$ cat config.mk
export PLATFORM = ihp-sg13g2
export DESIGN_NAME = reg_write_queue
export DESIGN_NICKNAME = d
export VERILOG_FILES = /design/src/rtl/reg_write_queue.sv
export SDC_FILE = /design/constraint.sdc
export NUM_CORES = 1
export LEC_CHECK = 0
export BUFFER_PORTS_ARGS = -buffer_cell sg13g2_buf_2
export CAP_MARGIN = 40
export CORE_MARGIN = 24
export CORE_UTILIZATION = 40
export CTS_CLUSTER_DIAMETER = 50
export DETAILED_ROUTE_END_ITERATION = 6
export GPL_TIMING_DRIVEN = 0
export PLACE_DENSITY = 0.71
export SLEW_MARGIN = 20
export SYNTH_ARGS = -nofsm -noshare
export SYNTH_HDL_FRONTEND = slang
export SYNTH_SLANG_ARGS = --single-unit
$ cat constraint.sdc
create_clock -name clk -period 0.94 [get_ports clk]
set_input_delay 0.094 -clock clk [delete_from_list [all_inputs] [get_ports clk]]
set_output_delay 0.094 -clock clk [all_outputs]
set_load 0.05 [all_outputs]
$ cat src/rtl/reg_write_queue.sv
// In-order write-back queue in front of the register file's single write port.
// Define BYPASS_EN to build the read-bypass comparators; otherwise byp_* outputs are tied to 0.
module reg_write_queue #(
  parameter int DEPTH = 4,
  parameter int AW    = 3,
  parameter int DW    = 16
) (
  input  logic                     clk,
  input  logic                     rst_n,
  input  logic                     in_valid,
  output logic                     in_ready,
  input  logic [AW-1:0]            in_addr,
  input  logic [DW-1:0]            in_data,
  input  logic                     port_busy,
  output logic                     rf_we,
  output logic [AW-1:0]            rf_a3,
  output logic [DW-1:0]            rf_wd,
  output logic [$clog2(DEPTH):0]   count,
  output logic                     empty,
  input  logic [AW-1:0]            q_a1,
  input  logic [AW-1:0]            q_a2,
  output logic                     byp_hit1,
  output logic                     byp_hit2,
  output logic [DW-1:0]            byp_data1,
  output logic [DW-1:0]            byp_data2
);

  localparam int PW = $clog2(DEPTH);
  localparam int CW = PW + 1;

  logic [AW-1:0]    addr_q [DEPTH];
  logic [AW-1:0]    addr_d [DEPTH];
  logic [DW-1:0]    data_q [DEPTH];
  logic [DW-1:0]    data_d [DEPTH];
  logic [DEPTH-1:0] valid_q, valid_d;
  logic [PW-1:0]    wr_ptr_q, wr_ptr_d;
  logic [PW-1:0]    rd_ptr_q, rd_ptr_d;
  logic [CW-1:0]    count_q, count_d;
  logic             push, pop;

  assign in_ready = (count_q != CW'(DEPTH));
  assign empty    = (count_q == '0);
  assign count    = count_q;
  assign rf_we    = !empty && !port_busy;
  assign rf_a3    = addr_q[rd_ptr_q];
  assign rf_wd    = data_q[rd_ptr_q];
  assign push     = in_valid && in_ready;
  assign pop      = rf_we;

  // Push only happens when not full and pop only when not empty, so the two
  // pointers never address the same slot in a cycle where both act.
  always_comb begin
    addr_d   = addr_q;
    data_d   = data_q;
    valid_d  = valid_q;
    wr_ptr_d = wr_ptr_q;
    rd_ptr_d = rd_ptr_q;
    count_d  = count_q;
    if (push) begin
      addr_d[wr_ptr_q]  = in_addr;
      data_d[wr_ptr_q]  = in_data;
      valid_d[wr_ptr_q] = 1'b1;
      wr_ptr_d          = wr_ptr_q + PW'(1);
    end
    if (pop) begin
      valid_d[rd_ptr_q] = 1'b0;
      rd_ptr_d          = rd_ptr_q + PW'(1);
    end
    if (push && !pop)      count_d = count_q + CW'(1);
    else if (!push && pop) count_d = count_q - CW'(1);
  end

  always_ff @(posedge clk or negedge rst_n) begin
    if (!rst_n) begin
      for (int i = 0; i < DEPTH; i++) begin
        addr_q[i] <= '0;
        data_q[i] <= '0;
      end
      valid_q  <= '0;
      wr_ptr_q <= '0;
      rd_ptr_q <= '0;
      count_q  <= '0;
    end else begin
      addr_q   <= addr_d;
      data_q   <= data_d;
      valid_q  <= valid_d;
      wr_ptr_q <= wr_ptr_d;
      rd_ptr_q <= rd_ptr_d;
      count_q  <= count_d;
    end
  end

`ifdef BYPASS_EN
  // Walk oldest to youngest from the head so a later match overrides an earlier one.
  always_comb begin
    logic [PW-1:0] idx;
    idx       = '0;
    byp_hit1  = 1'b0;
    byp_hit2  = 1'b0;
    byp_data1 = '0;
    byp_data2 = '0;
    for (int i = 0; i < DEPTH; i++) begin
      idx = rd_ptr_q + PW'(i);
      if (valid_q[idx] && (addr_q[idx] == q_a1)) begin
        byp_hit1  = 1'b1;
        byp_data1 = data_q[idx];
      end
      if (valid_q[idx] && (addr_q[idx] == q_a2)) begin
        byp_hit2  = 1'b1;
        byp_data2 = data_q[idx];
      end
    end
  end
`else
  logic unused_q_addr;
  assign unused_q_addr = ^{q_a1, q_a2};
  assign byp_hit1  = 1'b0;
  assign byp_hit2  = 1'b0;
  assign byp_data1 = '0;
  assign byp_data2 = '0;
`endif

endmodule
==> results of run 1 <==
sequential cells by signal, indices dropped and copies added (netlist names):
signal,flops
data_q,64
addr_q,12
count,3
rd_ptr_q,2
wr_ptr_q,2
metrics by stage:
stage	setup slack [ns]	TNS, ns
floorplan	-0.215	-11.62
global placement	-0.399	-34.48
detailed placement	-0.775	-45.73
CTS	-0.283	-8.91
global route	-0.352	-17.32
finish	-0.260	-12.60
layer usage:
layer / vias to the layer above / track usage [%] / wire (um)
Metal3: 26 / 9.63 / 6650
Metal2: 1226 / 14.0 / 7880
Metal4: 0 / 0 / 106
Metal5: - / 0 / 0
Metal1: 1342 / - / -
how the worst max path moves through the flow:
stage | end | depth (start not counted)
floorplan | rd_ptr_q[1] | 4
global placement | data_q[7] | 1
detailed placement | data_q[13] | 8
CTS | rf_wd[15] | 4
global route | rf_wd[9] | 4
finish | rf_a3[2] | 4
layout make-up:
class / count / area, um^2 / area share (%)
timing repair buffer: 130 / 2560 / 24.4
tie: 34 / 247 / 2.36
sequential: 83 / 4080 / 38.9
inverter: 1 / 5.44 / 0.0520
clock inverter: 13 / 70.8 / 0.676
buffer: 47 / 617 / 5.89
multi-input combinational: 127 / 2490 / 23.8
clock buffer: 19 / 406 / 3.88
cell usage in the layout (no fill, tap or decap), types with 2 or more instances in the layout:
master	n
nand2_1	3
inv_1	14
mux2_1	58
buf_4	16
mux2_2	18
buf_1	63
a21oi_1	2
buf_2	25
xnor2_1	4
nor2_2	2
nand3_1	3
dfrbpq_1	78
o21ai_1	3
and4_1	2
buf_16	29
xor2_1	2
buf_8	44
dlygate4sd3_1	19
dfrbpq_2	5
tielo	34
mux4_1	19
tightest hold or removal path, stage by stage:
cell and delay (ns):
buf_2 0.09, o21ai_1 0.10, a21oi_1 0.05
logic make-up (layout without fill, tap and decap cells):
family          Yosys count  after routing  synth area share, %
flops                    83             83                 56.9
xor+xnor                  6              6                 1.22
compound gates            5              5                0.635
other cells               1             34                0.102
mux                      95             95                 29.9
simple gates             21             21                 2.97
buf+inv                  49            210                 8.28
power by group:
part           switching [mW]  internal (mW)  total, mW
Sequential              0.677           7.25       7.93
Combinational            3.66           5.45       9.11
Clock                   0.949           1.35       2.30
Total                    5.29           14.1       19.3
timing repair:
action,in CTS,in global routing
setup buffers,15,24
endpoints found under the setup margin,96,102
hold buffers,19,0
pin swaps,6,6
resized for setup,99,46
hold endpoints to repair,76,0
==> out/qor.csv, run 1 <==
stage;metric;value;unit
outcome;outcome;finished with violations;
outcome;violations in the final reports;fanout limit, setup timing;
floorplan;Tap Cells;0;
layout;fraction of layout instances using a drive strength above 1;31.7;%
clock_network;clock tree from TritonCTS;done;
clock_network;Sink Count;83;
place;routability-driven placement congestion ratio;0.546;
power_and_ir_drop;LEAKAGE;547;nW
critical_path;path type of the worst setup path;register to output port;
critical_path;critical path launch point type;register;
global_routing;vias in the first global route;2907;
critical_path;max incr delay on CP;0.25;ns
worst_hold_path;depth of the worst hold-timing path;3;
critical_path;category of cells accounting for the largest share of critical-path delay;buffers and inverters;
floorplan;Die Area;33000;um^2
sta;highest attainable clock frequency;0.833;GHz
route;routed length per instance;32.2;um
route;vias;2594;
power_and_ir_drop;worst voltage drop across the vdd grid;14.1;mV
critical_path;R2R Path Start;count[0];
sta;total count of hold-check failures in the final report;0;
sta;worst hold slack after final layout;0.0321;ns
route;# DRC;0;
synth;library cell occupying the most area in the post-synthesis netlist;dfrbpq_1;
sta;Relative slew margins;90.4;%
synth;cell with the most instances after synthesis;dfrbpq_1;
clock_network;clk slew on worst S/H paths;0.04;ns
clock_network;maximum number of buffers from clock root to sink;2;
clock_network;number of levels the H-tree was split into;4;
worst_hold_path;hold path startpoint;port_busy;
floorplan;width of the die;182;um
synth;dominant register cell in the synthesized netlist;dfrbpq_1;
place;post-detail-place hpwl;10.2;mm
global_routing;gr ovfl total;0;
run;number of max-cap violations;0;
sta;post-route fraction of the period consumed by the critical path;128;%
sta;setup ws final;-0.260;ns
critical_path;number of cells traversed by the worst register-to-register path;8;
synth;fraction of synthesized cell area taken by the top area cell type;56.9;%
synth;number of synthesized register bits;83;
synth;post-synthesis area per instance;27.5;um^2
sta;Worst Tran Pin Value;0.241;ns
critical_path;crit path cell chain;buf_8 > buf_16 > mux4_1 > buf_4;
layout;Finished Cell Area;10500;um^2
power_and_ir_drop;power density of the placed cells;1850;nW/um^2
layout;Layout area overhead;46.5;%
worst_hold_path;hold worst-path end;count[1];
critical_path;end of the worst register-to-register path;addr_q[0];
power_and_ir_drop;total design power;19.3;mW
floorplan;Placement Rows;34;
place;number of I/O port buffers;46;
layout;core occupancy in the finished layout;61.0;%
route;iteration-0 DRC count of the detailed router;118;
route;Final Routed Wirelength;14.6;mm
critical_path;Crit path arrival time;1.11;ns
clock_network;clock latency on the worst-skew pair;0.34;ns
synth;area of the mapped netlist;7150;um^2
global_routing;GRT Util Overall;5.78;%
synth;commonest cells in the netlist;dfrbpq_1, mux2_1, buf_1, mux4_1, mux2_2;
floorplan;effective utilization at floorplan;41.7;%
place;cell count after placement;367;
sta;unrepaired setup endpoints after global routing;true;
critical_path;Crit Path Max Fanout;8;
global_routing;initial antenna violation count;0;
layout;nets;470;
global_routing;maximum number of pins on one net before global-route repair;17;
critical_path;capturing element type of the critical path;output port;
synth;part of the Yosys area used for sequential elements;56.9;%
sta;max-fanout violation count;1;
worst_hold_path;worst hold-check path type;input pin to register;
global_routing;global-route wire length before repair;21.1;mm
layout;non-filler cells, final;454;
route;drt via density;5.71;
route;number of iterations in the first detailed-routing pass;4;
sta;Final Critical Period;1.20;ns
critical_path;buffering stage count on the worst path with inverters included;3;
synth;count of mapped cells out of synthesis;260;
critical_path;required time of the critical path;0.85;ns
synth;Netlist cell types;28;
layout;total inserted antenna cells;0;
clock_network;root buf cell;buf_4;
synth;main area contributors after synthesis;dfrbpq_1, mux2_1, mux4_1, mux2_2, buf_1;
place;instance area at placement;8030;um^2
route;number of antenna-violating nets in the routed design;0;
floorplan;Chip Height;182;um
floorplan;area inside the core boundary;17100;um^2
synth;number of warnings printed during yosys synthesis;1;
floorplan;number of top-level pins;88;
critical_path;R2R setup slack;-0.18;ns
critical_path;Setup crit start;rd_ptr_q[0];
sta;Fin Clk Skew;0.00652;ns
layout;fill count;748;
critical_path;Critical-path top delay cell;mux4_1;
sta;Final Slew Violations;0;
sta;Setup-failing EPs final;97;
clock_network;total CTS buffers;17;
Note: power is estimated with default switching activity, not from simulation.
==> run 2: changes to the inputs <==
--- a/config.mk
+++ b/config.mk
@@ -8,11 +8,11 @@
 export BUFFER_PORTS_ARGS = -buffer_cell sg13g2_buf_2
 export CAP_MARGIN = 40
 export CORE_MARGIN = 24
-export CORE_UTILIZATION = 40
+export CORE_UTILIZATION = 46
 export CTS_CLUSTER_DIAMETER = 50
 export DETAILED_ROUTE_END_ITERATION = 6
 export GPL_TIMING_DRIVEN = 0
-export PLACE_DENSITY = 0.71
+export PLACE_DENSITY = 0.79
 export SLEW_MARGIN = 20
 export SYNTH_ARGS = -nofsm -noshare
 export SYNTH_HDL_FRONTEND = slang
==> run 2 against run 1 <==
  * Non-clock buffer count down 9
  * Die area down 9.7%
  * Critical path type unchanged
  * Wire length down 0.50%
  * The run still ends with fanout limit, setup timing unresolved
  * Power down 2.1%
  * Flip-flop and latch count unchanged
==> out/qor.csv, run 2 (synthesized netlist as in run 1, its figures left out) <==
stage;metric;value;unit;change
clock_network;Sink Count;83;;unchanged
sta;unrepaired setup endpoints after global routing;true;;unchanged
clock_network;clock latency on the worst-skew pair;0.34;ns;about the same
sta;Setup-failing EPs final;88;;was 97
floorplan;Tap Cells;0;;unchanged
floorplan;Die Area;29800;um^2;was 33000 um^2
worst_hold_path;worst hold-check path type;input pin to register;;unchanged
critical_path;Crit Path Max Fanout;8;;unchanged
sta;max-fanout violation count;1;;unchanged
clock_network;maximum number of buffers from clock root to sink;2;;unchanged
power_and_ir_drop;total design power;18.9;mW;was 19.3 mW
route;Final Routed Wirelength;14.6;mm;about the same
floorplan;area inside the core boundary;15000;um^2;was 17100 um^2
sta;Final Slew Violations;0;;unchanged
sta;total count of hold-check failures in the final report;0;;unchanged
floorplan;number of top-level pins;88;;unchanged
global_routing;vias in the first global route;2806;;was 2907
route;number of antenna-violating nets in the routed design;0;;unchanged
route;drt via density;5.62;;was 5.71
layout;total inserted antenna cells;0;;unchanged
sta;setup ws final;-0.241;ns;was -0.260 ns
route;# DRC;0;;unchanged
clock_network;clk slew on worst S/H paths;0.03;ns;was 0.04 ns
critical_path;path type of the worst setup path;register to output port;;unchanged
critical_path;crit-path most repeated cell;buf_8;;
route;number of iterations in the first detailed-routing pass;4;;unchanged
layout;Layout area overhead;40.7;%;was 46.5%
place;number of I/O port buffers;46;;unchanged
floorplan;Chip Height;173;um;was 182 um
global_routing;initial antenna violation count;0;;unchanged
sta;worst hold slack after final layout;0.0377;ns;was 0.0321 ns
power_and_ir_drop;worst voltage drop across the vdd grid;29.6;mV;was 14.1 mV
critical_path;capturing element type of the critical path;output port;;unchanged
sta;Worst Tran Pin Value;0.252;ns;was 0.241 ns
layout;fill count;609;;was 748
power_and_ir_drop;LEAKAGE;431;nW;was 547 nW
global_routing;gr ovfl total;0;;unchanged
global_routing;GRT Util Overall;6.40;%;was 5.78%
run;number of max-cap violations;0;;unchanged
place;routability-driven placement congestion ratio;0.554;;was 0.546
floorplan;width of the die;173;um;was 182 um
route;iteration-0 DRC count of the detailed router;129;;was 118
sta;highest attainable clock frequency;0.846;GHz;was 0.833 GHz
place;instance area at placement;8030;um^2;unchanged
sta;Fin Clk Skew;0.00355;ns;was 0.00652 ns
critical_path;required time of the critical path;0.85;ns;about the same
layout;commonest cells after routing, fill and taps aside;dfrbpq_1, buf_1, mux2_1;;unchanged
sta;Relative slew margins;90.0;%;was 90.4%
critical_path;Crit path arrival time;1.09;ns;was 1.11 ns
clock_network;clock tree from TritonCTS;done;;unchanged
global_routing;maximum number of pins on one net before global-route repair;17;;unchanged
route;vias;2503;;was 2594
sta;post-route fraction of the period consumed by the critical path;126;%;was 128%
clock_network;number of levels the H-tree was split into;4;;unchanged
layout;flip-flop count of the largest register, all copies and words added;64;;unchanged
layout;nets;461;;was 470
floorplan;Placement Rows;32;;was 34
critical_path;critical path launch point type;register;;unchanged
floorplan;effective utilization at floorplan;47.5;%;was 41.7%
layout;core occupancy in the finished layout;66.9;%;was 61.0%
layout;Largest Register;data_q;;unchanged
outcome;violations in the final reports;fanout limit, setup timing;;unchanged
sta;Setup TNS;-12.29;ns;was -12.60 ns
clock_network;total CTS buffers;17;;unchanged
critical_path;crit path cell chain;buf_8 > buf_16 > mux4_1 > buf_8;;was buf_8 > buf_16 > mux4_1 > buf_4
critical_path;Critical-path top delay cell;mux4_1;;unchanged
layout;Finished Cell Area;10100;um^2;was 10500 um^2
power_and_ir_drop;power density of the placed cells;1880;nW/um^2;was 1850 nW/um^2
global_routing;global-route wire length before repair;20.6;mm;was 21.1 mm
sta;Final Critical Period;1.18;ns;was 1.20 ns
layout;fraction of layout instances using a drive strength above 1;31.0;%;was 31.7%
layout;most common cell after layout, fill and taps aside;dfrbpq_1;;unchanged
clock_network;root buf cell;buf_4;;unchanged
route;routed length per instance;32.7;um;was 32.2 um
outcome;outcome;finished with violations;;unchanged
place;post-detail-place hpwl;9.96;mm;was 10.2 mm
critical_path;max incr delay on CP;0.26;ns;was 0.25 ns
[run 2: critical path: cells and delay by family (launching register included)]
family	cells	cell delay (ns)
flip-flops	1	0.21
multiplexers	1	0.26
buffers and inverters	3	0.28
[run 2: layout make-up]
| type | count | area (um^2) | area share, % |
|---|---|---|---|
| sequential | 83 | 4080 | 40.5 |
| multi-input combinational | 127 | 2490 | 24.8 |
| timing repair buffer | 121 | 2130 | 21.2 |
| buffer | 47 | 631 | 6.28 |
| clock buffer | 19 | 406 | 4.04 |
| tie | 34 | 247 | 2.45 |
| clock inverter | 13 | 70.8 | 0.704 |
| inverter | 1 | 5.44 | 0.0541 |
[run 2: repair_timing]
item / CTS / global route
gates resized for setup: 81 / 39
hold endpoints to repair: 76 / 0
setup buffers: 10 / 20
hold buffers: 19 / 0
pin swaps: 4 / 4
endpoints found under the setup margin: 93 / 91
[run 2: worst paths after layout]
check,start,to,slack (ns),cells after the start
worst max-delay path,rd_ptr_q[0],rf_wd[15],-0.24,4
worst min-delay path,port_busy,count[1],0.04,3
worst max register to register,count[1],data_q[25],-0.24,8
worst min register to register,data_q[51],data_q[51],0.32,1
max in group asynchronous,rst_n,data_q[16],0.23,4
min in group asynchronous,rst_n,data_q[32],0.13,2
[run 2: power breakdown]
part / internal (mW) / switching (mW) / total, mW
clock: 1.35 / 0.963 / 2.31
sequential: 7.25 / 0.687 / 7.94
combinational: 5.06 / 3.63 / 8.69
total: 13.7 / 5.28 / 18.9
[run 2: per-layer routing]
layer | routed length (um) | part of all wire [%] | track usage [%]
Metal5 | 0 | 0 | 0
Metal4 | 51 | 0.35 | 0
Metal3 | 6720 | 46 | 11.0
Metal2 | 7790 | 53 | 15.1
[run 2: per-stage QoR]
stage / std cells / worst slack [ns]
final: 445 / -0.241
after global routing: 445 / -0.302
after CTS: 427 / -0.253
after detailed placement: 367 / -0.754
after global placement: 339 / -0.397
after floorplan: 293 / -0.215
==> run 3: changes to the inputs <==
--- a/config.mk
+++ b/config.mk
@@ -17,3 +17,4 @@
 export SYNTH_ARGS = -nofsm -noshare
 export SYNTH_HDL_FRONTEND = slang
 export SYNTH_SLANG_ARGS = --single-unit
+export TNS_END_PERCENT = 20
==> run 3 against run 2 <==
  * The run still ends with fanout limit, setup timing unresolved
  * Hold slack got worse by 0.012 ns
  * Power shrank 4.3%
  * Critical path depth unchanged
  * Via count is 3.8% lower
  * Flip-flop and latch count unchanged
  * Sequential share of layout area grew 1.8 points
  * First-iteration DRC count is 12% higher
  * Non-clock buffer count fell by 17
  * Critical path type unchanged
==> out/qor.csv, run 3 (synthesized netlist as in run 1, its figures left out) <==
stage;metric;value;unit;change
critical_path;Critical-path top delay cell;mux4_1;;unchanged
global_routing;layer with the highest usage;Metal2;;unchanged
layout;nets;444;;was 461
clock_network;clock latency on the worst-skew pair;0.34;ns;about the same
route;# DRC;0;;unchanged
route;Final Routed Wirelength;13.3;mm;was 14.6 mm
critical_path;max incr delay on CP;0.28;ns;was 0.26 ns
global_routing;global-route track usage on Metal2;15.4;%;was 15.1%
critical_path;Setup crit start;rd_ptr_q[0];;unchanged
layout;commonest cells after routing, fill and taps aside;dfrbpq_1, mux2_1, buf_1;;was dfrbpq_1, buf_1, mux2_1
global_routing;initial antenna violation count;0;;unchanged
critical_path;critical path launch point type;register;;unchanged
run;number of max-cap violations;0;;unchanged
outcome;outcome;finished with violations;;unchanged
layout;flip-flop count of the largest register, all copies and words added;64;;unchanged
sta;highest attainable clock frequency;0.822;GHz;was 0.846 GHz
clock_network;number of levels the H-tree was split into;4;;unchanged
floorplan;Placement Rows;32;;unchanged
critical_path;Crit path arrival time;1.12;ns;was 1.09 ns
critical_path;capturing element type of the critical path;output port;;unchanged
floorplan;effective utilization at floorplan;47.5;%;unchanged
global_routing;gr ovfl total;0;;unchanged
sta;Fin Clk Skew;0.00274;ns;was 0.00355 ns
place;routability-driven placement congestion ratio;0.553;;was 0.554
sta;Setup TNS;-6.27;ns;was -12.29 ns
sta;Setup-failing EPs final;65;;was 88
floorplan;width of the die;173;um;unchanged
global_routing;global-route wire length before repair;20.5;mm;was 20.6 mm
layout;fraction of layout instances using a drive strength above 1;30.1;%;was 31.0%
power_and_ir_drop;worst voltage drop across the vdd grid;31.1;mV;was 29.6 mV
critical_path;path type of the worst setup path;register to output port;;unchanged
layout;Largest Register;data_q;;unchanged
global_routing;vias in the first global route;2767;;was 2806
floorplan;area inside the core boundary;15000;um^2;unchanged
route;drt via density;5.63;;was 5.62
global_routing;Metal4 demand-to-capacity share in global routing;0;%;unchanged
sta;Final Slew Violations;0;;unchanged
worst_hold_path;hold path startpoint;port_busy;;unchanged
route;number of iterations in the first detailed-routing pass;4;;unchanged
layout;Layout area overhead;34.7;%;was 40.7%
global_routing;GRT Util Overall;6.30;%;was 6.40%
sta;Relative slew margins;89.8;%;was 90.0%
place;post-detail-place hpwl;9.76;mm;was 9.96 mm
critical_path;end of the worst register-to-register path;data_q[10];;was data_q[25]
route;vias;2409;;was 2503
sta;post-route fraction of the period consumed by the critical path;129;%;was 126%
floorplan;Chip Height;173;um;unchanged
power_and_ir_drop;power density of the placed cells;1880;nW/um^2;about the same
clock_network;root buf cell;buf_4;;unchanged
sta;total count of hold-check failures in the final report;0;;unchanged
clock_network;maximum number of buffers from clock root to sink;2;;unchanged
critical_path;crit-path most repeated cell;buf_8;;unchanged
clock_network;clock tree from TritonCTS;done;;unchanged
route;Routed Metal3 length;6.20;mm;was 6.72 mm
critical_path;end of the critical path;rf_a3[2];;was rf_wd[15]
critical_path;crit path cell chain;buf_8 > buf_16 > mux4_1 > buf_8;;unchanged
route;Metal2 layer wirelength in the final routing;6.99;mm;was 7.79 mm
sta;unrepaired setup endpoints after global routing;true;;unchanged
sta;Final Critical Period;1.22;ns;was 1.18 ns
power_and_ir_drop;total design power;18.1;mW;was 18.9 mW
power_and_ir_drop;LEAKAGE;446;nW;was 431 nW
sta;setup ws final;-0.276;ns;was -0.241 ns
clock_network;Sink Count;83;;unchanged
clock_network;clk slew on worst S/H paths;0.04;ns;was 0.03 ns
floorplan;Tap Cells;0;;unchanged
layout;total inserted antenna cells;0;;unchanged
critical_path;required time of the critical path;0.85;ns;about the same
floorplan;Die Area;29800;um^2;unchanged
place;number of I/O port buffers;46;;unchanged
global_routing;maximum number of pins on one net before global-route repair;17;;unchanged
layout;fill count;637;;was 609
worst_hold_path;worst hold-check path type;input pin to register;;unchanged
outcome;violations in the final reports;fanout limit, setup timing;;unchanged
critical_path;R2R setup slack;-0.09;ns;was -0.24 ns
sta;Worst Tran Pin Value;0.256;ns;was 0.252 ns
route;routed length per instance;31.1;um;was 32.7 um
clock_network;total CTS buffers;17;;unchanged
layout;most common cell after layout, fill and taps aside;dfrbpq_1;;unchanged
sta;max-fanout violation count;1;;unchanged
global_routing;Metal3 Usage GRT;10.4;%;was 11.0%
critical_path;number of cells traversed by the worst register-to-register path;8;;unchanged
route;number of antenna-violating nets in the routed design;0;;unchanged
route;Metal4 wire len;111;um;was 51 um
floorplan;number of top-level pins;88;;unchanged
route;iteration-0 DRC count of the detailed router;145;;was 129
critical_path;R2R Path Start;count[0];;was count[1]
critical_path;Crit Path Max Fanout;8;;unchanged
run 3: repair_timing:
item / 4_1_cts / 5_1_grt
setup buffers: 11 / 0
pin swaps: 6 / 2
resized for setup: 85 / 10
hold buffers: 19 / 0
endpoints found under the hold margin: 76 / 0
setup endpoints to repair: 91 / 75
run 3: stage by stage:
stage          util [%]  hold WS [ns]  cells  worst slack, ns  cell area, um^2
2_1_floorplan         -         0.191    293           -0.215             7400
3_3_place_gp       52.0         0.289    339           -0.375             7820
3_5_place_dp       53.3         0.309    367           -0.766             8020
4_1_cts            63.6        0.0205    428           -0.275             9570
5_1_grt            64.0        0.0232    428           -0.347             9630
6_report           64.0        0.0257    428           -0.276             9630
run 3: report_power, final:
group,internal [mW],switching (mW)
Sequential,7.26,0.655
Clock,1.35,0.956
Combinational,4.49,3.43
Total,13.1,5.04
run 3: worst max-delay path, delay by kind of cell, from the launching register on:
| kind | cells | cell delay [ns] |
|---|---|---|
| buffers and inverters | 3 | 0.29 |
| muxes | 1 | 0.28 |
| DFF | 1 | 0.22 |
run 3: area by class of cell:
| cell class | count | area, um^2 | area share, % |
|---|---|---|---|
| sequential | 83 | 4080 | 42.4 |
| multi-input combinational | 127 | 2490 | 25.9 |
| timing repair buffer | 104 | 1700 | 17.7 |
| buffer | 47 | 626 | 6.50 |
| clock buffer | 19 | 406 | 4.22 |
| tie | 34 | 247 | 2.56 |
| clock inverter | 13 | 70.8 | 0.735 |
| inverter | 1 | 5.44 | 0.0566 |
run 3: layer usage:
metal | share of wire, % | up-vias
Metal4 | 0.83 | 0
Metal1 | - | 1291
Metal2 | 53 | 1100
Metal3 | 47 | 18
Metal5 | 0 | -
run 3: worst min-delay path by stage:
| stage | to | slack, ns | depth (start not counted) |
|---|---|---|---|
| floorplan | addr_q[0] | 0.19 | 0 |
| global placement | wr_ptr_q[0] | 0.29 | 3 |
| detailed placement | data_q[35] | 0.31 | 1 |
| CTS | count[0] | 0.02 | 3 |
| global route | count[0] | 0.02 | 3 |
| finish | rd_ptr_q[0] | 0.03 | 3 |
